File: src/rtl/imem_loader_if.sv
// Byte-stream handshake and instruction-memory write port shared by the
// program source (master) and imem_loader (slave).
interface imem_loader_if #(
  parameter int unsigned WIDTH      = 32,
  parameter int unsigned ADDR_WIDTH = 32
);
  logic                  byte_valid;
  logic [7:0]            byte_data;
  logic                  byte_ready;
  logic                  wr_en;
  logic [ADDR_WIDTH-1:0] wr_addr;
  logic [WIDTH-1:0]      wr_data;

  modport master (
    output byte_valid, byte_data,
    input  byte_ready, wr_en, wr_addr, wr_data
  );

  modport slave (
    input  byte_valid, byte_data,
    output byte_ready, wr_en, wr_addr, wr_data
  );
endinterface

File: src/rtl/imem_loader.sv
// Loads a counted, checksummed byte stream into instruction memory as
// little-endian words and releases the CPU reset once the load verifies.
module imem_loader #(
  parameter int unsigned           WIDTH       = 32,
  parameter int unsigned           ADDR_WIDTH  = 32,
  parameter logic [ADDR_WIDTH-1:0] BASE_ADDR   = '0,
  parameter int unsigned           DEPTH_WORDS = 1024
) (
  input  logic         clk,
  input  logic         rst,
  imem_loader_if.slave bus,
  output logic         cpu_rst,
  output logic         done,
  output logic         err
);

  typedef enum logic [2:0] {
    HDR0, HDR1, DATA, WRITE, CHK, DONE, ERR
  } state_t;

  state_t                state_q, state_d;
  logic [7:0]            cnt_lo_q;
  logic [15:0]           n_q;
  logic [15:0]           word_cnt_q;
  logic [1:0]            idx_q;
  logic [7:0]            chk_q;
  logic                  byte_ready_q;
  logic                  wr_en_q;
  logic [ADDR_WIDTH-1:0] wr_addr_q;
  logic [WIDTH-1:0]      wr_data_q;
  logic                  xfer;
  logic [15:0]           n_hdr;

  assign xfer  = bus.byte_valid & byte_ready_q;
  assign n_hdr = {bus.byte_data, cnt_lo_q};

  assign bus.byte_ready = byte_ready_q;
  assign bus.wr_en      = wr_en_q;
  assign bus.wr_addr    = wr_addr_q;
  assign bus.wr_data    = wr_data_q;

  always_comb begin
    state_d = state_q;
    unique case (state_q)
      HDR0: if (xfer) state_d = HDR1;
      HDR1: begin
        if (xfer) begin
          if (32'(n_hdr) > DEPTH_WORDS) state_d = ERR;
          else if (n_hdr == 16'd0)      state_d = CHK;
          else                          state_d = DATA;
        end
      end
      DATA:  if (xfer && idx_q == 2'd3) state_d = WRITE;
      WRITE: state_d = ((word_cnt_q + 16'd1) == n_q) ? CHK : DATA;
      CHK: begin
        if (xfer) state_d = (bus.byte_data == chk_q) ? DONE : ERR;
      end
      DONE:    state_d = DONE;
      ERR:     state_d = ERR;
      default: state_d = HDR0;
    endcase
  end

  // Status outputs are registered from the next state so they line up
  // with the state they describe, keeping byte_ready free of any path
  // from byte_valid.
  always_ff @(posedge clk) begin
    if (!rst) begin
      state_q      <= HDR0;
      byte_ready_q <= 1'b0;
      wr_en_q      <= 1'b0;
      wr_addr_q    <= BASE_ADDR;
      wr_data_q    <= '0;
      cpu_rst      <= 1'b1;
      done         <= 1'b0;
      err          <= 1'b0;
      cnt_lo_q     <= '0;
      n_q          <= '0;
      word_cnt_q   <= '0;
      idx_q        <= '0;
      chk_q        <= '0;
    end else begin
      state_q      <= state_d;
      byte_ready_q <= state_d inside {HDR0, HDR1, DATA, CHK};
      wr_en_q      <= (state_d == WRITE);
      cpu_rst      <= (state_d != DONE);
      done         <= (state_d == DONE);
      err          <= (state_d == ERR);

      if (xfer) begin
        unique case (state_q)
          HDR0: cnt_lo_q <= bus.byte_data;
          HDR1: n_q      <= n_hdr;
          DATA: begin
            wr_data_q[{idx_q, 3'b000} +: 8] <= bus.byte_data;
            chk_q <= chk_q ^ bus.byte_data;
            idx_q <= idx_q + 2'd1;
          end
          default: ;
        endcase
      end

      if (state_q == WRITE) begin
        wr_addr_q  <= wr_addr_q + ADDR_WIDTH'(4);
        word_cnt_q <= word_cnt_q + 16'd1;
      end
    end
  end

endmodule

File: src/flat_wrapper.sv
// flat-port wrapper written by rule: the top's interface ports become plain ports
module imem_loader_flat 
#(
  parameter int unsigned           WIDTH       = 32,
  parameter int unsigned           ADDR_WIDTH  = 32,
  parameter logic [ADDR_WIDTH-1:0] BASE_ADDR   = '0,
  parameter int unsigned           DEPTH_WORDS = 1024
)
  (clk, rst, cpu_rst, done, err, bus_byte_valid, bus_byte_data, bus_byte_ready, bus_wr_en, bus_wr_addr, bus_wr_data);
  imem_loader_if #(.WIDTH(WIDTH), .ADDR_WIDTH(ADDR_WIDTH)) bus_i ();
  input  logic clk;
  input  logic rst;
  output logic cpu_rst;
  output logic done;
  output logic err;
  input wire logic [$bits(bus_i.byte_valid)-1:0] bus_byte_valid;
  input wire logic [$bits(bus_i.byte_data)-1:0] bus_byte_data;
  output wire logic [$bits(bus_i.byte_ready)-1:0] bus_byte_ready;
  output wire logic [$bits(bus_i.wr_en)-1:0] bus_wr_en;
  output wire logic [$bits(bus_i.wr_addr)-1:0] bus_wr_addr;
  output wire logic [$bits(bus_i.wr_data)-1:0] bus_wr_data;
  assign bus_i.byte_valid = bus_byte_valid;
  assign bus_i.byte_data = bus_byte_data;
  assign bus_byte_ready = bus_i.byte_ready;
  assign bus_wr_en = bus_i.wr_en;
  assign bus_wr_addr = bus_i.wr_addr;
  assign bus_wr_data = bus_i.wr_data;
  imem_loader #(.WIDTH(WIDTH), .ADDR_WIDTH(ADDR_WIDTH), .BASE_ADDR(BASE_ADDR), .DEPTH_WORDS(DEPTH_WORDS)) u_core (.clk(clk), .rst(rst), .bus(bus_i), .cpu_rst(cpu_rst), .done(done), .err(err));
endmodule
File: config.mk
export PLATFORM = asap7
export DESIGN_NAME = imem_loader_flat
export DESIGN_NICKNAME = d
export VERILOG_FILES = /design/src/rtl/imem_loader_if.sv /design/src/rtl/imem_loader.sv /design/src/flat_wrapper.sv
export SDC_FILE = /design/constraint.sdc
export NUM_CORES = 1
export LEC_CHECK = 0
export ABC_CLOCK_PERIOD_IN_PS = 290
export BUFFER_PORTS_ARGS = -buffer_cell BUFx2_ASAP7_75t_R
export CAP_MARGIN = 5
export CORE_MARGIN = 1.2
export CORE_UTILIZATION = 40
export CORNER = BC
export DETAILED_ROUTE_END_ITERATION = 8
export PLACE_DENSITY_LB_ADDON = 0.08
export SYNTH_ARGS = -nofsm -noshare
export SYNTH_HDL_FRONTEND = slang
export SYNTH_SLANG_ARGS = --single-unit
File: constraint.sdc
# times in ps, capacitances in fF
create_clock -name clk -period 290 [get_ports clk]
set_input_delay 43.5 -clock clk [delete_from_list [all_inputs] [get_ports clk]]
set_output_delay 43.5 -clock clk [all_outputs]
set_load 0.5 [all_outputs]
File: asap7_excerpts/config.mk
# From asap7/config.mk (excerpt)
# The design's config.mk overrides what is set with ?=.
export DONT_USE_CELLS          = *x1p*_ASAP7* *xp*_ASAP7*
export DONT_USE_CELLS          += SDF* ICG*
export IO_PLACER_H             ?= M4
export IO_PLACER_V             ?= M5
export PLACE_DENSITY ?= 0.60
export MIN_ROUTING_LAYER       ?= M2
export MIN_CLK_ROUTING_LAYER   ?= M4
export MAX_ROUTING_LAYER       ?= M7
File: asap7_excerpts/tech.lef
# From asap7/lef/asap7_tech_1x_201209.lef (excerpt)
LAYER M1
  TYPE ROUTING ;
  DIRECTION VERTICAL ;
  PITCH 0.036 ;
  WIDTH 0.018 ;
END M1
LAYER M2
  TYPE ROUTING ;
  DIRECTION HORIZONTAL ;
  WIDTH 0.018 ;
  PITCH 0.045 0.036 ;
END M2
LAYER M3
  TYPE ROUTING ;
  DIRECTION VERTICAL ;
  PITCH 0.036 ;
  WIDTH 0.018 ;
END M3
LAYER M4
  TYPE ROUTING ;
  DIRECTION HORIZONTAL ;
  PITCH 0.048 ;
  WIDTH 0.024 ;
END M4
LAYER M5
  TYPE ROUTING ;
  DIRECTION VERTICAL ;
  PITCH 0.048 ;
  WIDTH 0.024 ;
END M5
LAYER M6
  TYPE ROUTING ;
  DIRECTION HORIZONTAL ;
  PITCH 0.064 ;
  WIDTH 0.032 ;
END M6
LAYER M7
  TYPE ROUTING ;
  DIRECTION VERTICAL ;
  PITCH 0.064 ;
  WIDTH 0.032 ;
  TYPE ROUTING ;
  DIRECTION VERTICAL ;
END M7
# From asap7/lef/asap7sc7p5t_28_R_1x_220121a.lef (excerpt)
SITE asap7sc7p5t
  CLASS CORE ;
  SIZE 0.054 BY 0.270 ;
END asap7sc7p5t
File: asap7_excerpts/setRC.tcl
# From asap7/setRC.tcl (excerpt)
# kohm/um and fF/um, for estimates until the routed wires are extracted.
set_layer_rc -layer M2 -resistance 4.62311E-02 -capacitance 1.84542E-01
set_layer_rc -layer M3 -resistance 3.63251E-02 -capacitance 1.53955E-01
set_layer_rc -layer M4 -resistance 2.03083E-02 -capacitance 1.89434E-01
set_layer_rc -layer M5 -resistance 1.93005E-02 -capacitance 1.71593E-01
set_layer_rc -layer M6 -resistance 1.18619E-02 -capacitance 1.76146E-01
set_layer_rc -layer M7 -resistance 1.25311E-02 -capacitance 1.47030E-01
set_wire_rc -signal -resistance 3.23151E-02 -capacitance 1.73323E-01
set_wire_rc -clock -resistance 5.13971E-02 -capacitance 1.44549E-01
File: asap7_excerpts/cells.lib
/* Parts of the Liberty data used for synthesis and timing (excerpt, values as in the source). It
   holds, for a selection of cell families, the type with the most total area after synthesis of the
   first run. Some cells of the worst setup path after layout of the first run are included. Delay
   tables are given for some arcs of that path, cut to the rows and columns near its slews and
   loads. Of an arc's conditions, only those that set its delay on the path are kept. The other
   tables are samples, cut to their first index points. Units and nominal conditions, the same in
   each file, are given once. Everything else is left out. */
/* asap7/lib/NLDM/asap7sc7p5t_INVBUF_RVT_FF_nldm_220122.lib.gz */
library (asap7sc7p5t_INVBUF_RVT_FF_nldm_211120) {
  delay_model : table_lookup;
  capacitive_load_unit (1,ff);
  leakage_power_unit : "1pW";
  time_unit : "1ps";
  voltage_unit : "1V";
  input_threshold_pct_fall : 50;
  input_threshold_pct_rise : 50;
  nom_temperature : 0;
  nom_voltage : 0.77;
  output_threshold_pct_fall : 50;
  output_threshold_pct_rise : 50;
  slew_lower_threshold_pct_fall : 10;
  slew_lower_threshold_pct_rise : 10;
  slew_upper_threshold_pct_fall : 90;
  slew_upper_threshold_pct_rise : 90;
  operating_conditions (PVT_0P77V_0C) {
    process : 1;
    temperature : 0;
    voltage : 0.77;
  }
  cell (INVx1_ASAP7_75t_R) {
    area : 0.04374;
    leakage_power () {
      value : 32.6162;
    }
    pin (Y) {
      direction : output;
      function : "!A";
    }
    pin (A) {
      direction : input;
      capacitance : 0.683716;
    }
  }
}
/* asap7/lib/NLDM/asap7sc7p5t_OA_RVT_FF_nldm_211120.lib.gz */
library (asap7sc7p5t_OA_RVT_FF_nldm_211120) {
  power_lut_template (power_template_7x7_x1) {
    variable_1 : input_transition_time;
    variable_2 : total_output_net_capacitance;
  }
  cell (OA211x2_ASAP7_75t_R) {
    area : 0.11664;
    leakage_power () {
      value : 109.87;
    }
    pin (Y) {
      direction : output;
      function : "(A1 * B * C) + (A2 * B * C)";
      internal_power () {
        related_pin : "C";
        when : "(!A1 * A2 * B)";
        rise_power (power_template_7x7_x1) {
          index_1 ("5, 10");
          index_2 ("1.44, 2.88, 5.76");
          values ( \
            "0.241871, 0.248194, 0.257926", \
            "0.239628, 0.245737, 0.255553" \
          );
        }
      }
    }
    pin (A1) {
      direction : input;
      capacitance : 0.541166;
    }
    pin (A2) {
      direction : input;
      capacitance : 0.570419;
    }
    pin (B) {
      direction : input;
      capacitance : 0.437017;
    }
    pin (C) {
      direction : input;
      capacitance : 0.447261;
    }
  }
}
/* asap7/lib/NLDM/asap7sc7p5t_SIMPLE_RVT_FF_nldm_211120.lib.gz */
library (asap7sc7p5t_SIMPLE_RVT_FF_nldm_250407) {
  lu_table_template (delay_template_7x7) {
    variable_1 : input_net_transition;
    variable_2 : total_output_net_capacitance;
  }
  cell (AND2x4_ASAP7_75t_R) {
    area : 0.1458;
    pin (Y) {
      direction : output;
      function : "(A * B)";
      timing () {
        related_pin : "B";
        timing_sense : positive_unate;
        timing_type : combinational;
        cell_fall (delay_template_7x7) {
          index_1 ("10, 20");
          index_2 ("2.88, 5.76, 11.52");
          values ( \
            "15.0591, 17.2763, 21.0805", \
            "18.1853, 20.4022, 24.2237" \
          );
        }
      }
    }
    pin (A) {
      direction : input;
      capacitance : 1.12829;
    }
    pin (B) {
      direction : input;
      capacitance : 1.0873;
    }
  }
  cell (NAND2x1_ASAP7_75t_R) {
    area : 0.08748;
    cell_leakage_power : 73.0228;
    leakage_power () {
      value : 73.0228;
    }
    pin (Y) {
      direction : output;
      function : "(!A) + (!B)";
    }
    pin (A) {
      direction : input;
      capacitance : 1.07898;
    }
    pin (B) {
      direction : input;
      capacitance : 1.08055;
    }
  }
  cell (OR2x2_ASAP7_75t_R) {
    area : 0.08748;
    pin (Y) {
      direction : output;
      function : "(A) + (B)";
      timing () {
        related_pin : "B";
        timing_sense : positive_unate;
        timing_type : combinational;
        cell_fall (delay_template_7x7) {
          index_1 ("20, 40");
          index_2 ("1.44, 2.88");
          values ( \
            "20.7449, 23.1828", \
            "25.3558, 27.8826" \
          );
        }
      }
    }
    pin (A) {
      direction : input;
      capacitance : 0.574119;
    }
    pin (B) {
      direction : input;
      capacitance : 0.572042;
    }
  }
  cell (OR4x1_ASAP7_75t_R) {
    area : 0.10206;
    pin (Y) {
      direction : output;
      function : "(A) + (B) + (C) + (D)";
      timing () {
        related_pin : "C";
        timing_sense : positive_unate;
        timing_type : combinational;
        cell_fall (delay_template_7x7) {
          index_1 ("20, 40");
          index_2 ("1.44, 2.88");
          values ( \
            "30.5369, 35.2469", \
            "33.6204, 38.3894" \
          );
        }
      }
    }
    pin (A) {
      direction : input;
      capacitance : 0.65693;
    }
    pin (B) {
      direction : input;
      capacitance : 0.613645;
    }
    pin (C) {
      direction : input;
      capacitance : 0.612334;
    }
    pin (D) {
      direction : input;
      capacitance : 0.630443;
    }
  }
  cell (OR5x1_ASAP7_75t_R) {
    area : 0.11664;
    pin (Y) {
      direction : output;
      function : "(A) + (B) + (C) + (D) + (E)";
      timing () {
        related_pin : "B";
        timing_sense : positive_unate;
        timing_type : combinational;
        cell_fall (delay_template_7x7) {
          index_1 ("5, 10, 20");
          index_2 ("2.88, 5.76");
          values ( \
            "35.9428, 44.4365", \
            "36.8997, 45.3924", \
            "38.9584, 47.469" \
          );
        }
      }
      timing () {
        related_pin : "E";
        timing_sense : positive_unate;
        timing_type : combinational;
        cell_fall (delay_template_7x7) {
          index_1 ("5, 10, 20, 40");
          index_2 ("2.88, 5.76");
          values ( \
            "39.835, 48.3359", \
            "40.6736, 49.1681", \
            "42.1233, 50.6051", \
            "44.5211, 53.0345" \
          );
        }
      }
    }
    pin (A) {
      direction : input;
      capacitance : 0.56734;
    }
    pin (B) {
      direction : input;
      capacitance : 0.522478;
    }
    pin (C) {
      direction : input;
      capacitance : 0.520474;
    }
    pin (D) {
      direction : input;
      capacitance : 0.52088;
    }
    pin (E) {
      direction : input;
      capacitance : 0.561649;
    }
  }
  cell (XNOR2x1_ASAP7_75t_R) {
    area : 0.17496;
    pin (Y) {
      direction : output;
      function : "(A * B) + (!A * !B)";
      timing () {
        related_pin : "B";
        timing_sense : positive_unate;
        timing_type : combinational;
        when : "A";
        cell_fall (delay_template_7x7) {
          index_1 ("10, 20, 40, 80");
          index_2 ("0.72, 1.44, 2.88");
          values ( \
            "14.4769, 16.2106, 19.374", \
            "17.4439, 19.1772, 22.3421", \
            "21.6984, 23.4853, 26.6843", \
            "27.6138, 29.4802, 32.7527" \
          );
        }
      }
    }
    pin (A) {
      direction : input;
      capacitance : 1.68122;
    }
    pin (B) {
      direction : input;
      capacitance : 1.69924;
    }
  }
  cell (XNOR2x2_ASAP7_75t_R) {
    area : 0.16038;
    cell_leakage_power : 154.365;
    leakage_power () {
      value : 154.365;
    }
    pin (Y) {
      direction : output;
      function : "(A * B) + (!A * !B)";
    }
    pin (A) {
      direction : input;
      capacitance : 1.08224;
    }
    pin (B) {
      direction : input;
      capacitance : 1.01434;
    }
  }
}
/* asap7/lib/NLDM/asap7sc7p5t_SEQ_RVT_FF_nldm_220123.lib */
library (asap7sc7p5t_SEQ_RVT_FF_nldm_220123) {
  lu_table_template (delay_template_7x7) {
    variable_1 : input_net_transition;
    variable_2 : total_output_net_capacitance;
  }
  power_lut_template (passive_power_template_7x1) {
    variable_1 : input_transition_time;
  }
  cell (DFFHQNx1_ASAP7_75t_R) {
    area : 0.2916;
    leakage_power () {
      value : 150.698;
    }
    pin (QN) {
      direction : output;
      function : "IQN";
      timing () {
        related_pin : "CLK";
        timing_sense : non_unate;
        timing_type : rising_edge;
        cell_fall (delay_template_7x7) {
          index_1 ("5, 10, 20, 40");
          index_2 ("1.44, 2.88, 5.76");
          values ( \
            "35.789, 41.5655, 50.4255", \
            "37.3171, 43.095, 51.954", \
            "40.0331, 45.8049, 54.6668", \
            "43.9543, 49.7248, 58.5865" \
          );
        }
      }
    }
    pin (CLK) {
      direction : input;
      capacitance : 0.52201;
      internal_power () {
        when : "(!D * !QN)";
        fall_power (passive_power_template_7x1) {
          index_1 ("5, 10, 20");
          values ( \
            "0.729938, 0.724046, 0.718802" \
          );
        }
      }
    }
    pin (D) {
      direction : input;
      capacitance : 0.62135;
    }
    ff (IQN,IQNN) {
      clocked_on : "CLK";
      next_state : "!D";
    }
  }
}
### Cells and area after synthesis of the first run, for the excerpt's cell types

Instances and area:

| library cell | number | area (um^2) |
|---|---|---|
| DFFHQNx1 | 120 | 34.992 |
| OA211x2 | 50 | 5.832 |
| NAND2x1 | 63 | 5.511 |
| XNOR2x2 | 26 | 4.170 |
| INVx1 | 95 | 4.155 |
| OR4x1 | 17 | 1.735 |
| OR5x1 | 11 | 1.283 |
| OR2x2 | 14 | 1.225 |
| XNOR2x1 | 1 | 0.175 |
| AND2x4 | 1 | 0.146 |
| types not in the excerpt (23) | 248 | 24.713 |
| total | 646 | 83.937 |

### Cell delays on the worst setup path of the routed design of the first run

Loads are pin plus wire capacitance. Wire resistance can move a delay away from a plain table lookup.

| launch | value |
|---|---|
| kind | flip-flop to flip-flop |
| clock arrival at the launching flip-flop | 60.2 ps |

Arcs:

| library cell | pins | edge in and out | input wire delay (ps) | slew at the input (ps) | output load (fF) | arc delay (ps) | arrival at the output (ps) |
|---|---|---|---|---|---|---|---|
| DFFHQNx1 | CLK to QN | rise to fall | 0.0 | 10.1 | 2.67 | 42.2 | 102.4 |
| OR2x2 | B to Y | fall to fall | 0.2 | 24.1 | 1.37 | 21.5 | 124.1 |
| OR5x1 | E to Y | fall to fall | 0.1 | 8.1 | 3.17 | 41.0 | 165.2 |
| OR4x1 | C to Y | fall to fall | 0.3 | 25.0 | 1.54 | 31.6 | 197.1 |
| OR5x1 | B to Y | fall to fall | 0.2 | 14.7 | 4.63 | 42.5 | 239.8 |
| OR5x1 | E to Y | fall to fall | 1.0 | 33.6 | 3.83 | 46.3 | 287.1 |
| XNOR2x1 | B to Y | fall to fall | 0.5 | 28.8 | 1.45 | 21.0 | 308.6 |
| AND2x4 | B to Y | fall to fall | 0.2 | 14.1 | 0.81 | 14.7 | 323.5 |

| at the end point | value |
|---|---|
| data arrival time | 323.6 ps |
| data required time | 345.5 ps |
| path slack | 21.9 ps |

==> results of run 1 <==
-- routing by layer --
metal / track usage, % / vias up / part of all wire (%)
M2: 16.6 / 3089 / 46
M3: 13.1 / 187 / 46
M1: - / 2291 / -
M4: 2.53 / 53 / 5.9
M5: 1.94 / 0 / 2.5
M6: 0 / 0 / 0
M7: 0 / - / 0
-- power by group --
group,internal [W],switching [W]
registers,0.000639,0.00000795
logic,0.0000364,0.0000427
clock network,0.000485,0.000265
total,0.00116,0.000315
-- critical path, cell delays in order (launching register included) --
cell	delay [ps]
DFFHQNx1	42
OR2x2	22
OR5x1	41
OR4x1	32
OR5x1	43
OR5x1	46
XNOR2x1	21
AND2x4	15
-- sequential cells by signal, indices dropped and copies added (netlist names) --
register	count
u_core.bus.wr_en	1
u_core.err	1
u_core.idx_q	2
u_core.bus.byte_ready	1
u_core.state_q	3
u_core.cnt_lo_q	8
u_core.done	1
u_core.cpu_rst	1
u_core.word_cnt_q	16
u_core.bus.wr_data	32
u_core.bus.wr_addr	30
u_core.chk_q	8
u_core.n_q	16
-- worst max path at each step --
stage,slack (ps),from,cells past startpoint,to
6_report,22,u_core.bus.wr_addr[5],7,u_core.bus.wr_addr[28]
2_1_floorplan,6,u_core.state_q[1],9,u_core.bus.wr_addr[29]
3_3_place_gp,23,u_core.word_cnt_q[4],8,u_core.err
5_1_grt,17,u_core.word_cnt_q[4],8,u_core.err
4_1_cts,24,u_core.bus.wr_addr[5],7,u_core.bus.wr_addr[29]
3_5_place_dp,21,u_core.bus.wr_addr[5],7,u_core.bus.wr_addr[29]
-- area by class of cell --
type,instances,area share (%)
well taps,106,3.20
clock inverters,4,0.332
multi-input cells,383,42.6
tie cells,2,0.0907
inverters,95,4.31
clock buffers,26,5.23
repair buffers,101,7.99
flip-flops and latches,120,36.3
-- synth_stat cells (3+ instances only) --
master,number,area [um^2]
DFFHQNx1,120,35.0
INVx1,95,4.16
NAND2x1,63,5.51
OA211x2,50,5.83
BUFx2,43,3.13
AND3x1,41,3.59
OR3x1,30,2.62
XNOR2x2,26,4.17
AND2x2,20,1.75
XOR2x2,20,3.21
OR4x1,17,1.74
OA21x2,16,1.63
OAI21x1,16,1.87
AO21x1,15,1.31
OR2x2,14,1.22
AOI21x1,11,1.28
OR5x1,11,1.28
AO22x1,8,1.05
NOR2x1,7,0.612
AND4x1,6,0.612
BUFx6f,3,0.437
-- logic make-up after synthesis --
| logic type | share of synthesized area [%] |
|---|---|
| and+or+nand+nor | 23.7 |
| buffers and inverters | 9.31 |
| AOI/OAI and AO/OA | 16.2 |
| DFF | 41.7 |
| xor gates and xnor gates | 9.00 |
| other | 0.0521 |
-- through the flow --
stage               std cells  total power (W)  worst slack, ps
floorplan                 647         0.000736             5.75
global placement          807         0.000745             22.6
detailed placement        807         0.000745             20.5
CTS                       837          0.00148             23.5
global route              837          0.00151             17.2
finish                    837          0.00148             21.9
==> results by group, run 1 <==
Power
  – Power density over the cells: 15300 nW/um^2
  – Maximum vdd drop: 4770 uV
  – Pleak: 64.9 nW

GRT
  – First-pass GRT wire length: 2570 um
  – Largest net degree at the start of global routing: 43
  – Vias in the first global route: 5290
  – Grt total ovfl: 0
  – GRT Util Overall: 6.97%

Worst setup path
  – Worst path required time: approximately 350 ps
  – Critical path class: reg2reg
  – Critical path capture point type: register
  – R2R Path End: u_core.bus.wr_addr[28]
  – CP max FO: 5
  – Worst reg2reg path depth: 7
  – Worst r2r src: u_core.bus.wr_addr[5]
  – Startpoint Class: register
  – Crit path DAT: 324 ps
  – Reg2Reg Setup Slack: 22 ps

Timing
  – Max Clk Rate: 3.73 GHz
  – Rel. slew slack: roughly 67%
  – Worst-margin pin slew: 107 ps
  – RSZ-0062 raised after global routing: no
  – Layout Skew: 4.14 ps
  – Setup Viol. Count Final: 0
  – Final setup TNS: 0 ps
  – Final hold slack: 13.3 ps
  – Hold Fails Final Rpt: 0
  – Tcrit/Tclk final: 92.5%
  – Period minus WS final: 268 ps
  – Final Max Slew Viols: 0

Route
  – Drc violations: 0
  – Routed wire length: 1610 um
  – Wire length on M2: 733 um
  – Wire length on M4: between 90 and 100 um
  – Via density: 6.71
  – Detailed Routing Iterations Pass 1: 2
  – Initial DRC count: 121
  – Post-DRT Antenna Nets: 0
  – Wire length on M3: ~740 um
  – Post-DR wirelength/cell: between 1.5 and 2 um
  – Via count: around 5.6k

Synth
  – Post-synthesis sequential area ratio: 41.7%
  – Gate count of the mapped netlist: 646
  – Top_reg_cell synth: DFFHQNx1
  – #FFs+latches synth: 120
  – Netlist Area Pre-Place: between 80 and 90 um^2
  – Syn_area_per_cell: 0.130 um^2
  – Yosys cell types: 33
  – Async set or reset register ratio after synthesis: 0%
  – Synth warn: 1

Hold path
  – Worst Hold Depth: 2
  – Min-delay src: bus_byte_data[7]
  – Worst Hold Endpoint: u_core.bus.wr_data[31]
  – Hold Path Class: in2reg

Floorplanning
  – Std-Cell Rows: 53
  – Die Wd: 16.9 um
  – Die ar.: around 290 um^2
  – Die H: 16.9 um
  – Top-level I/O count: 80
  – Core area: 206 um^2
  – Initial Utilization: slightly above 40%

Run
  – Max-cap violation count: 0

CTS
  – Cts repair resizes: 0
  – Longest Clk Path Bufs: 2
  – Post-CTS Hold Fix Bufs: 0
  – Num CTS Buffers: 17
  – Clock Sinks: 120
  – Clk slew on worst S/H paths: roughly 10 ps
  – CTS Root Cell: BUFx4
  – H-tree Lvls: 4
  – Post-CTS Repair Setup Buffers: 0
  – CTS tree: done
  – Worst skew pair latency: 62 ps

Placed design
  – Final GP Congestion: 0.532
  – Port Buf Inserts: 77
  – Area after DPL: 91.1 um^2
  – Hpwl dp: around 1100 um

Layout
  – Ant. Diodes: 0
  – Post-layout util: 46.8%
  – NumNets Final: 731
  – Reg area: 35.0 um^2
  – Share of cells above drive strength 1: 38.4%
  – Syn-to-layout area delta: 15.0%
  – Design area: ~96 um^2
  – Multi-input logic area: 41.1 um^2
  – Most frequent cells in the layout: DFFHQNx1 (120), INVx1 (95), BUFx2 (80), NAND2x1 (63), OA211x2 (50)
  – Fillers: 1063
  – Commonest non-fill, non-tap cell in the layout: DFFHQNx1

Outcome
  – Status: finished, final reports clean
Note: power is estimated with default switching activity, not from simulation.
==> run 2: changes to the inputs <==
--- a/config.mk
+++ b/config.mk
@@ -13,6 +13,7 @@
 export CORNER = BC
 export DETAILED_ROUTE_END_ITERATION = 8
 export PLACE_DENSITY_LB_ADDON = 0.08
+export REMOVE_ABC_BUFFERS = 1
 export SYNTH_ARGS = -nofsm -noshare
 export SYNTH_HDL_FRONTEND = slang
 export SYNTH_SLANG_ARGS = --single-unit
==> run 2 against run 1 <==
Against the previous run: power is 5.4% higher; via count is 1.6% higher; highest routed layer unchanged; clock skew is 0.54 ps lower; largest cell class unchanged; critical path type unchanged.
==> results by group, run 2 (synthesis results as in run 1) <==
Outcome
  – Status: finished, final reports clean

Timing
  – Worst-margin pin slew: 104 ps (-2.84 ps)
  – Final Max Slew Viols: 0 (unchanged)
  – Tcrit/Tclk final: 92.9% (+0.47 points)
  – Rel. slew slack: 67.4% (+0.89 points)
  – Layout Skew: 3.60 ps (-0.541 ps)
  – RSZ-0062 raised after global routing: no
  – Period minus WS final: 269 ps (+1.35 ps)
  – Hold Fails Final Rpt: 0 (unchanged)
  – Final hold slack: 11.3 ps (-1.94 ps)
  – Setup WS post-layout: 20.5 ps (-1.35 ps)
  – Max Clk Rate: 3.71 GHz (-0.50%)
  – Setup Viol. Count Final: 0 (unchanged)

Layout
  – Commonest non-fill, non-tap cell in the layout: DFFHQNx1
  – Ant. Diodes: 0 (unchanged)
  – Most frequent cells in the layout: DFFHQNx1 (120), INVx1 (95), BUFx2 (77), NAND2x1 (63), OA211x2 (50)
  – Share of cells above drive strength 1: 38.5% (+0.084 points)
  – Syn-to-layout area delta: 16.1%
  – NumNets Final: 731 (unchanged)
  – Largest register FFs: 32 (unchanged)

CTS
  – CTS tree: done
  – Clk slew on worst S/H paths: 12 ps (+2 ps)
  – Cts repair resizes: 0 (unchanged)
  – CTS Root Cell: BUFx4
  – Post-CTS Repair Setup Buffers: 0 (unchanged)
  – Post-CTS Hold Fix Bufs: 0 (unchanged)
  – Num CTS Buffers: 17 (unchanged)
  – H-tree Lvls: 4 (unchanged)
  – Longest Clk Path Bufs: 2 (unchanged)
  – Worst skew pair latency: 62 ps (about the same)
  – Clock Sinks: 120 (unchanged)

Route
  – Via count: 5710 (+1.6%)
  – Drc violations: 0 (unchanged)
  – Post-DR wirelength/cell: 1.96 um (+1.9%)
  – Post-DRT Antenna Nets: 0 (unchanged)
  – Detailed Routing Iterations Pass 1: 4 (+2)
  – Routed wire length: 1640 um (+2.0%)
  – Initial DRC count: 142 (+17%)
  – Via density: 6.81 (+1.5%)

GRT
  – First-pass GRT wire length: 2630 um (+2.5%)
  – Largest net degree at the start of global routing: 42 (-2.3%)
  – Vias in the first global route: 5408 (+2.2%)
  – Grt total ovfl: 0 (unchanged)
  – GRT Util Overall: 7.17% (+0.21 points)

Hold path
  – Worst Hold Depth: 2 (unchanged)
  – Hold Path Class: in2reg

Floorplanning
  – Initial Utilization: 40.7% (unchanged)
  – Die Wd: 16.9 um (unchanged)
  – Die H: 16.9 um (unchanged)
  – Std-Cell Rows: 53 (unchanged)
  – Die ar.: 285 um^2 (unchanged)
  – Core area: 206 um^2 (unchanged)
  – Top-level I/O count: 80 (unchanged)

Power
  – Pleak: 65.7 nW (+1.2%)
  – NetSw: 0.000351 W (+11%)
  – Power density over the cells: 16000 nW/um^2 (+4.4%)
  – Int Pwr: 0.00121 W (+3.9%)
  – Logic pwr share: 5.2% (-0.2 points)
  – Final Power: 0.00156 W (+5.4%)
  – Sw Ratio: 22.5% (+1.2 points)
  – Power share of the sequential group: 41.5% (-2.3 points)
  – Maximum vdd drop: 5210 uV (+9.1%)
  – Clock share of power: 53.3% (+2.5 points)

Worst setup path
  – Crit path DAT: 321 ps (-2 ps)
  – Worst reg2reg path depth: 8 (+1)
  – Critical path class: reg2reg
  – Critical path capture point type: register
  – Worst path required time: 342 ps (-4 ps)
  – Startpoint Class: register
  – CP max FO: 8 (+3)

Placed design
  – Setup Slack @ Placement: 18.2 ps (-2.30 ps)
  – Hpwl dp: 1150 um (+1.4%)
  – Port Buf Inserts: 77 (unchanged)
  – Final GP Congestion: 0.535 (+0.49%)

Run
  – Max-cap violation count: 0 (unchanged)
[run 2: cell count changes in the layout (fill, tap and decap cells not counted), sizes merged]
cell and change:
BUF -4, CKINVDC +1, INV +4
[run 2: final timing paths]
path / startpoint / to / slack, ps
worst min-delay path: bus_byte_data[7] / u_core.bus.wr_data[31] / 11
worst max register to register: u_core.word_cnt_q[4] / u_core.err / 21
worst max-delay path: u_core.word_cnt_q[4] / u_core.err / 21
worst min register to register: u_core.bus.wr_data[30] / u_core.bus.wr_data[30] / 44
[run 2: final cells by class]
type	instances	area, um^2
Tie cell	2	0.0875
Sequential cell	120	35.0
Timing Repair Buffer	101	7.83
Inverter	95	4.16
Tap cell	106	3.09
Clock inverter	9	1.06
Multi-Input combinational cell	383	41.1
Fill cell	1030	109
Clock buffer	22	5.15
[run 2: routing by layer]
metal	global-route usage, %	up-vias	wire length [um]
M6	0	0	0
M3	13.8	235	793
M7	0	-	0
M4	2.89	66	110
M5	2.00	0	50
M2	16.4	3117	686
M1	-	2292	-
[run 2: metrics by stage]
| stage | TNS [ps] | utilization, % | cell area, um^2 | cells |
|---|---|---|---|---|
| floorplan | -12.9 | - | 80.3 | 600 |
| global placement | 0 | 44.2 | 91.2 | 807 |
| detailed placement | 0 | 44.2 | 91.2 | 807 |
| CTS | 0 | 47.2 | 97.5 | 838 |
| global route | 0 | 47.2 | 97.5 | 838 |
| finish | 0 | 47.2 | 97.5 | 838 |
[run 2: power by group through the flow]
| stage | registers [W] | logic (W) | clock network, W |
|---|---|---|---|
| floorplan | 0.000666 | 0.0000499 | 0 |
| global placement | 0.000666 | 0.0000804 | 0 |
| detailed placement | 0.000666 | 0.0000810 | 0 |
| CTS | 0.000647 | 0.0000813 | 0.000836 |
| global route | 0.000647 | 0.0000851 | 0.000857 |
| finish | 0.000647 | 0.0000807 | 0.000829 |
[run 2: critical path: stages (launching register included)]
cell      delay (ps)
DFFHQNx1          38
OR5x1             52
BUFx3             28
XNOR2x2           20
OA22x2            18
AO32x1            21
OR5x1             39
OAI21x1           19
AND4x1            24
==> run 3: changes to the inputs <==
--- a/config.mk
+++ b/config.mk
@@ -6,13 +6,14 @@
 export NUM_CORES = 1
 export LEC_CHECK = 0
 export ABC_CLOCK_PERIOD_IN_PS = 290
-export BUFFER_PORTS_ARGS = -buffer_cell BUFx2_ASAP7_75t_R
 export CAP_MARGIN = 5
+export CORE_ASPECT_RATIO = 1.2
 export CORE_MARGIN = 1.2
 export CORE_UTILIZATION = 40
 export CORNER = BC
 export DETAILED_ROUTE_END_ITERATION = 8
-export PLACE_DENSITY_LB_ADDON = 0.08
+export DONT_BUFFER_PORTS = 1
+export PLACE_DENSITY = 0.7
 export REMOVE_ABC_BUFFERS = 1
 export SYNTH_ARGS = -nofsm -noshare
 export SYNTH_HDL_FRONTEND = slang
==> run 3 against run 2 <==
Against the previous run: largest power group unchanged; clock-buffer cell count is 5 higher; register-to-register slack got worse by 4 ps; combinational power shrank 11%; setup slack worse by 3.9 ps; highest routed layer is now M6; clock power is 8.3% higher.
==> results by group, run 3 (synthesis results as in run 1) <==
Worst setup path
  – Worst path cell trace: OR2x2 > OR5x1 > OR4x1 > OR5x1 > OR5x1 > OAI21x1 > AND3x2
  – Worst reg2reg path depth: 7 (-1)
  – Critical path capture point type: register
  – Crit-path max cell delay: 46 ps (-5 ps)
  – R2R Path End: u_core.bus.wr_addr[29]
  – Crit path DAT: 324 ps (+3 ps)
  – Reg2Reg Setup Slack: 17 ps (-4 ps)
  – Slowest CP cell: OR5x1
  – Worst Path Buf+Inv: 0 (-1)
  – Critical path class: reg2reg
  – Crit path top cell by count: OR5x1
  – Startpoint Class: register
  – Top Family by Delay on Critical Path: simple AND/OR/NAND/NOR gates
  – Worst r2r src: u_core.bus.wr_addr[4]
  – CP max FO: 5 (-3)
  – Worst path required time: 341 ps (about the same)

Route
  – Routed wire length: 1650 um (+0.73%)
  – Wire length on M3: 884 um (+11%)
  – Wire length on M4: 131 um (+19%)
  – Via density: 7.09 (+4.0%)
  – Via count: 5498 (-3.7%)
  – Initial DRC count: 114 (-20%)
  – Detailed Routing Iterations Pass 1: 4 (unchanged)
  – Post-DR wirelength/cell: 2.13 um (+8.8%)
  – Wire length on M2: 579 um (-16%)
  – Drc violations: 0 (unchanged)
  – Post-DRT Antenna Nets: 0 (unchanged)

Timing
  – Final Max Slew Viols: 0 (unchanged)
  – Layout Skew: 4.38 ps (+0.788 ps)
  – RSZ-0062 raised after global routing: no
  – Max Clk Rate: 3.66 GHz (-1.4%)
  – Worst-margin pin slew: 174 ps (+70.2 ps)
  – Tcrit/Tclk final: 94.3% (+1.4 points)
  – Final setup TNS: 0 ps (unchanged)
  – Rel. slew slack: 45.5% (-22 points)
  – Setup Viol. Count Final: 0 (unchanged)
  – Period minus WS final: 273 ps (+3.95 ps)
  – Hold Fails Final Rpt: 0 (unchanged)

Floorplanning
  – Die H: 18.3 um (+8.2%)
  – Core area: 206 um^2 (about the same)
  – Die Wd: 15.6 um (-7.5%)
  – Top-level I/O count: 80 (unchanged)
  – Std-Cell Rows: 58 (+9.4%)
  – Initial Utilization: 40.7% (about the same)
  – Die ar.: 285 um^2 (+0.10%)

CTS
  – H-tree Lvls: 4 (unchanged)
  – Longest Clk Path Bufs: 2 (unchanged)
  – CTS tree: done
  – CTS Root Cell: BUFx4
  – Post-CTS Repair Setup Buffers: 0 (unchanged)
  – Worst skew pair latency: 62 ps (about the same)
  – Post-CTS Hold Fix Bufs: 11 (+11)
  – Num CTS Buffers: 17 (unchanged)
  – Clock Sinks: 120 (unchanged)
  – Clk slew on worst S/H paths: 11 ps (about the same)
  – Cts repair resizes: 0 (unchanged)

Outcome
  – Status: finished, final reports clean

Layout
  – Ant. Diodes: 0 (unchanged)
  – Share of cells above drive strength 1: 31.8% (-6.7 points)
  – Post-layout util: 44.9% (-2.3 points)
  – Multi-input logic area: 41.1 um^2 (unchanged)
  – NumNets Final: 658 (-10%)
  – Fillers: 959 (-6.9%)
  – Syn-to-layout area delta: 10.3%
  – Most frequent cells in the layout: DFFHQNx1 (120), INVx1 (95), NAND2x1 (63), OA211x2 (50), AND3x1 (41)
  – Commonest non-fill, non-tap cell in the layout: DFFHQNx1
  – Largest register FFs: 32 (unchanged)
  – Reg area: 35.0 um^2 (unchanged)

Placed design
  – Final GP Congestion: 0.566 (+5.8%)
  – Hpwl dp: 1080 um (-5.8%)
  – Port Buf Inserts: 0 (-100%)

Power
  – Maximum vdd drop: 5400 uV (+3.7%)
  – Power density over the cells: 17500 nW/um^2 (+9.3%)
  – Final Power: 0.00162 W (+3.9%)
  – Pleak: 60.9 nW (-7.2%)

Run
  – Max-cap violation count: 0 (unchanged)

GRT
  – First-pass GRT wire length: 2550 um (-2.9%)
  – Grt total ovfl: 0 (unchanged)
  – GRT Util Overall: 6.96% (-0.22 points)
  – Largest net degree at the start of global routing: 57 (+36%)
  – Vias in the first global route: 5095 (-5.8%)

Hold path
  – Hold Path Class: in2reg
  – Min-delay src: rst
  – Worst Hold Endpoint: u_core.word_cnt_q[11]
  – Worst Hold Depth: 2 (unchanged)
[run 3: cell types whose count changed in the layout (fill, tap and decap cells not counted)]
cell          delta
INVx5            -4
INVx6            -1
BUFx2           -66
BUFx24           +2
CKINVDCx5p33     -1
BUFx3            -5
BUFx12           -1
BUFx4f           +4
BUFx6f           -2
INVx3            +2
[run 3: how the worst max path moves through the flow]
stage	startpoint	endpoint	slack, ps	cells after the start
3_5_place_dp	u_core.bus.wr_addr[4]	u_core.bus.wr_addr[29]	16	7
3_3_place_gp	u_core.bus.wr_addr[4]	u_core.bus.wr_addr[29]	22	7
6_report	u_core.bus.wr_addr[4]	u_core.bus.wr_addr[29]	17	7
2_1_floorplan	u_core.state_q[1]	u_core.bus.wr_addr[29]	-8	7
4_1_cts	u_core.bus.wr_addr[4]	u_core.bus.wr_addr[29]	19	7
5_1_grt	u_core.bus.wr_addr[4]	u_core.bus.wr_addr[29]	11	7
[run 3: layout make-up]
cell class	instances	share of cell area, %
clock buffers	27	6.75
clock inverters	5	0.394
inverters	95	4.49
tie cells	2	0.0945
flip-flops and latches	120	37.8
well taps	116	3.65
repair buffers	28	2.47
multi-input cells	383	44.4
[run 3: routing by layer]
layer | vias up | global-route usage [%] | part of all wire, %
M1 | 2147 | - | -
M2 | 3005 | 14.0 | 35
M3 | 275 | 15.0 | 54
M4 | 69 | 2.66 | 7.9
M5 | 2 | 2.06 | 3.3
M6 | 0 | 0 | 0.12
M7 | - | 0 | 0
[run 3: power breakdown]
group / switching, W / internal, W / leakage, nW
clock: 0.000280 / 0.000618 / 6.31
combinational: 0.0000373 / 0.0000343 / 34.9
sequential: 0.00000806 / 0.000639 / 19.7
total: 0.000325 / 0.00129 / 60.9
[run 3: through the flow]
| stage | hold slack (ps) | std cells | setup slack, ps | instance area (um^2) |
|---|---|---|---|---|
| after floorplan | 42.4 | 600 | -7.90 | 80.3 |
| after global placement | 44.8 | 733 | 21.7 | 85.2 |
| after detailed placement | 44.9 | 733 | 16.4 | 85.2 |
| after CTS | 2.35 | 776 | 19.2 | 92.6 |
| after global routing | 4.90 | 776 | 10.6 | 92.6 |
| final | 7.47 | 776 | 16.6 | 92.6 |
[run 3: worst reg2reg max path: stages, from the launching register on]
cell and delay (ps):
DFFHQNx1 44, OR2x2 22, OR5x1 43, OR4x1 32, OR5x1 42, OR5x1 47, OAI21x1 13, AND3x2 21
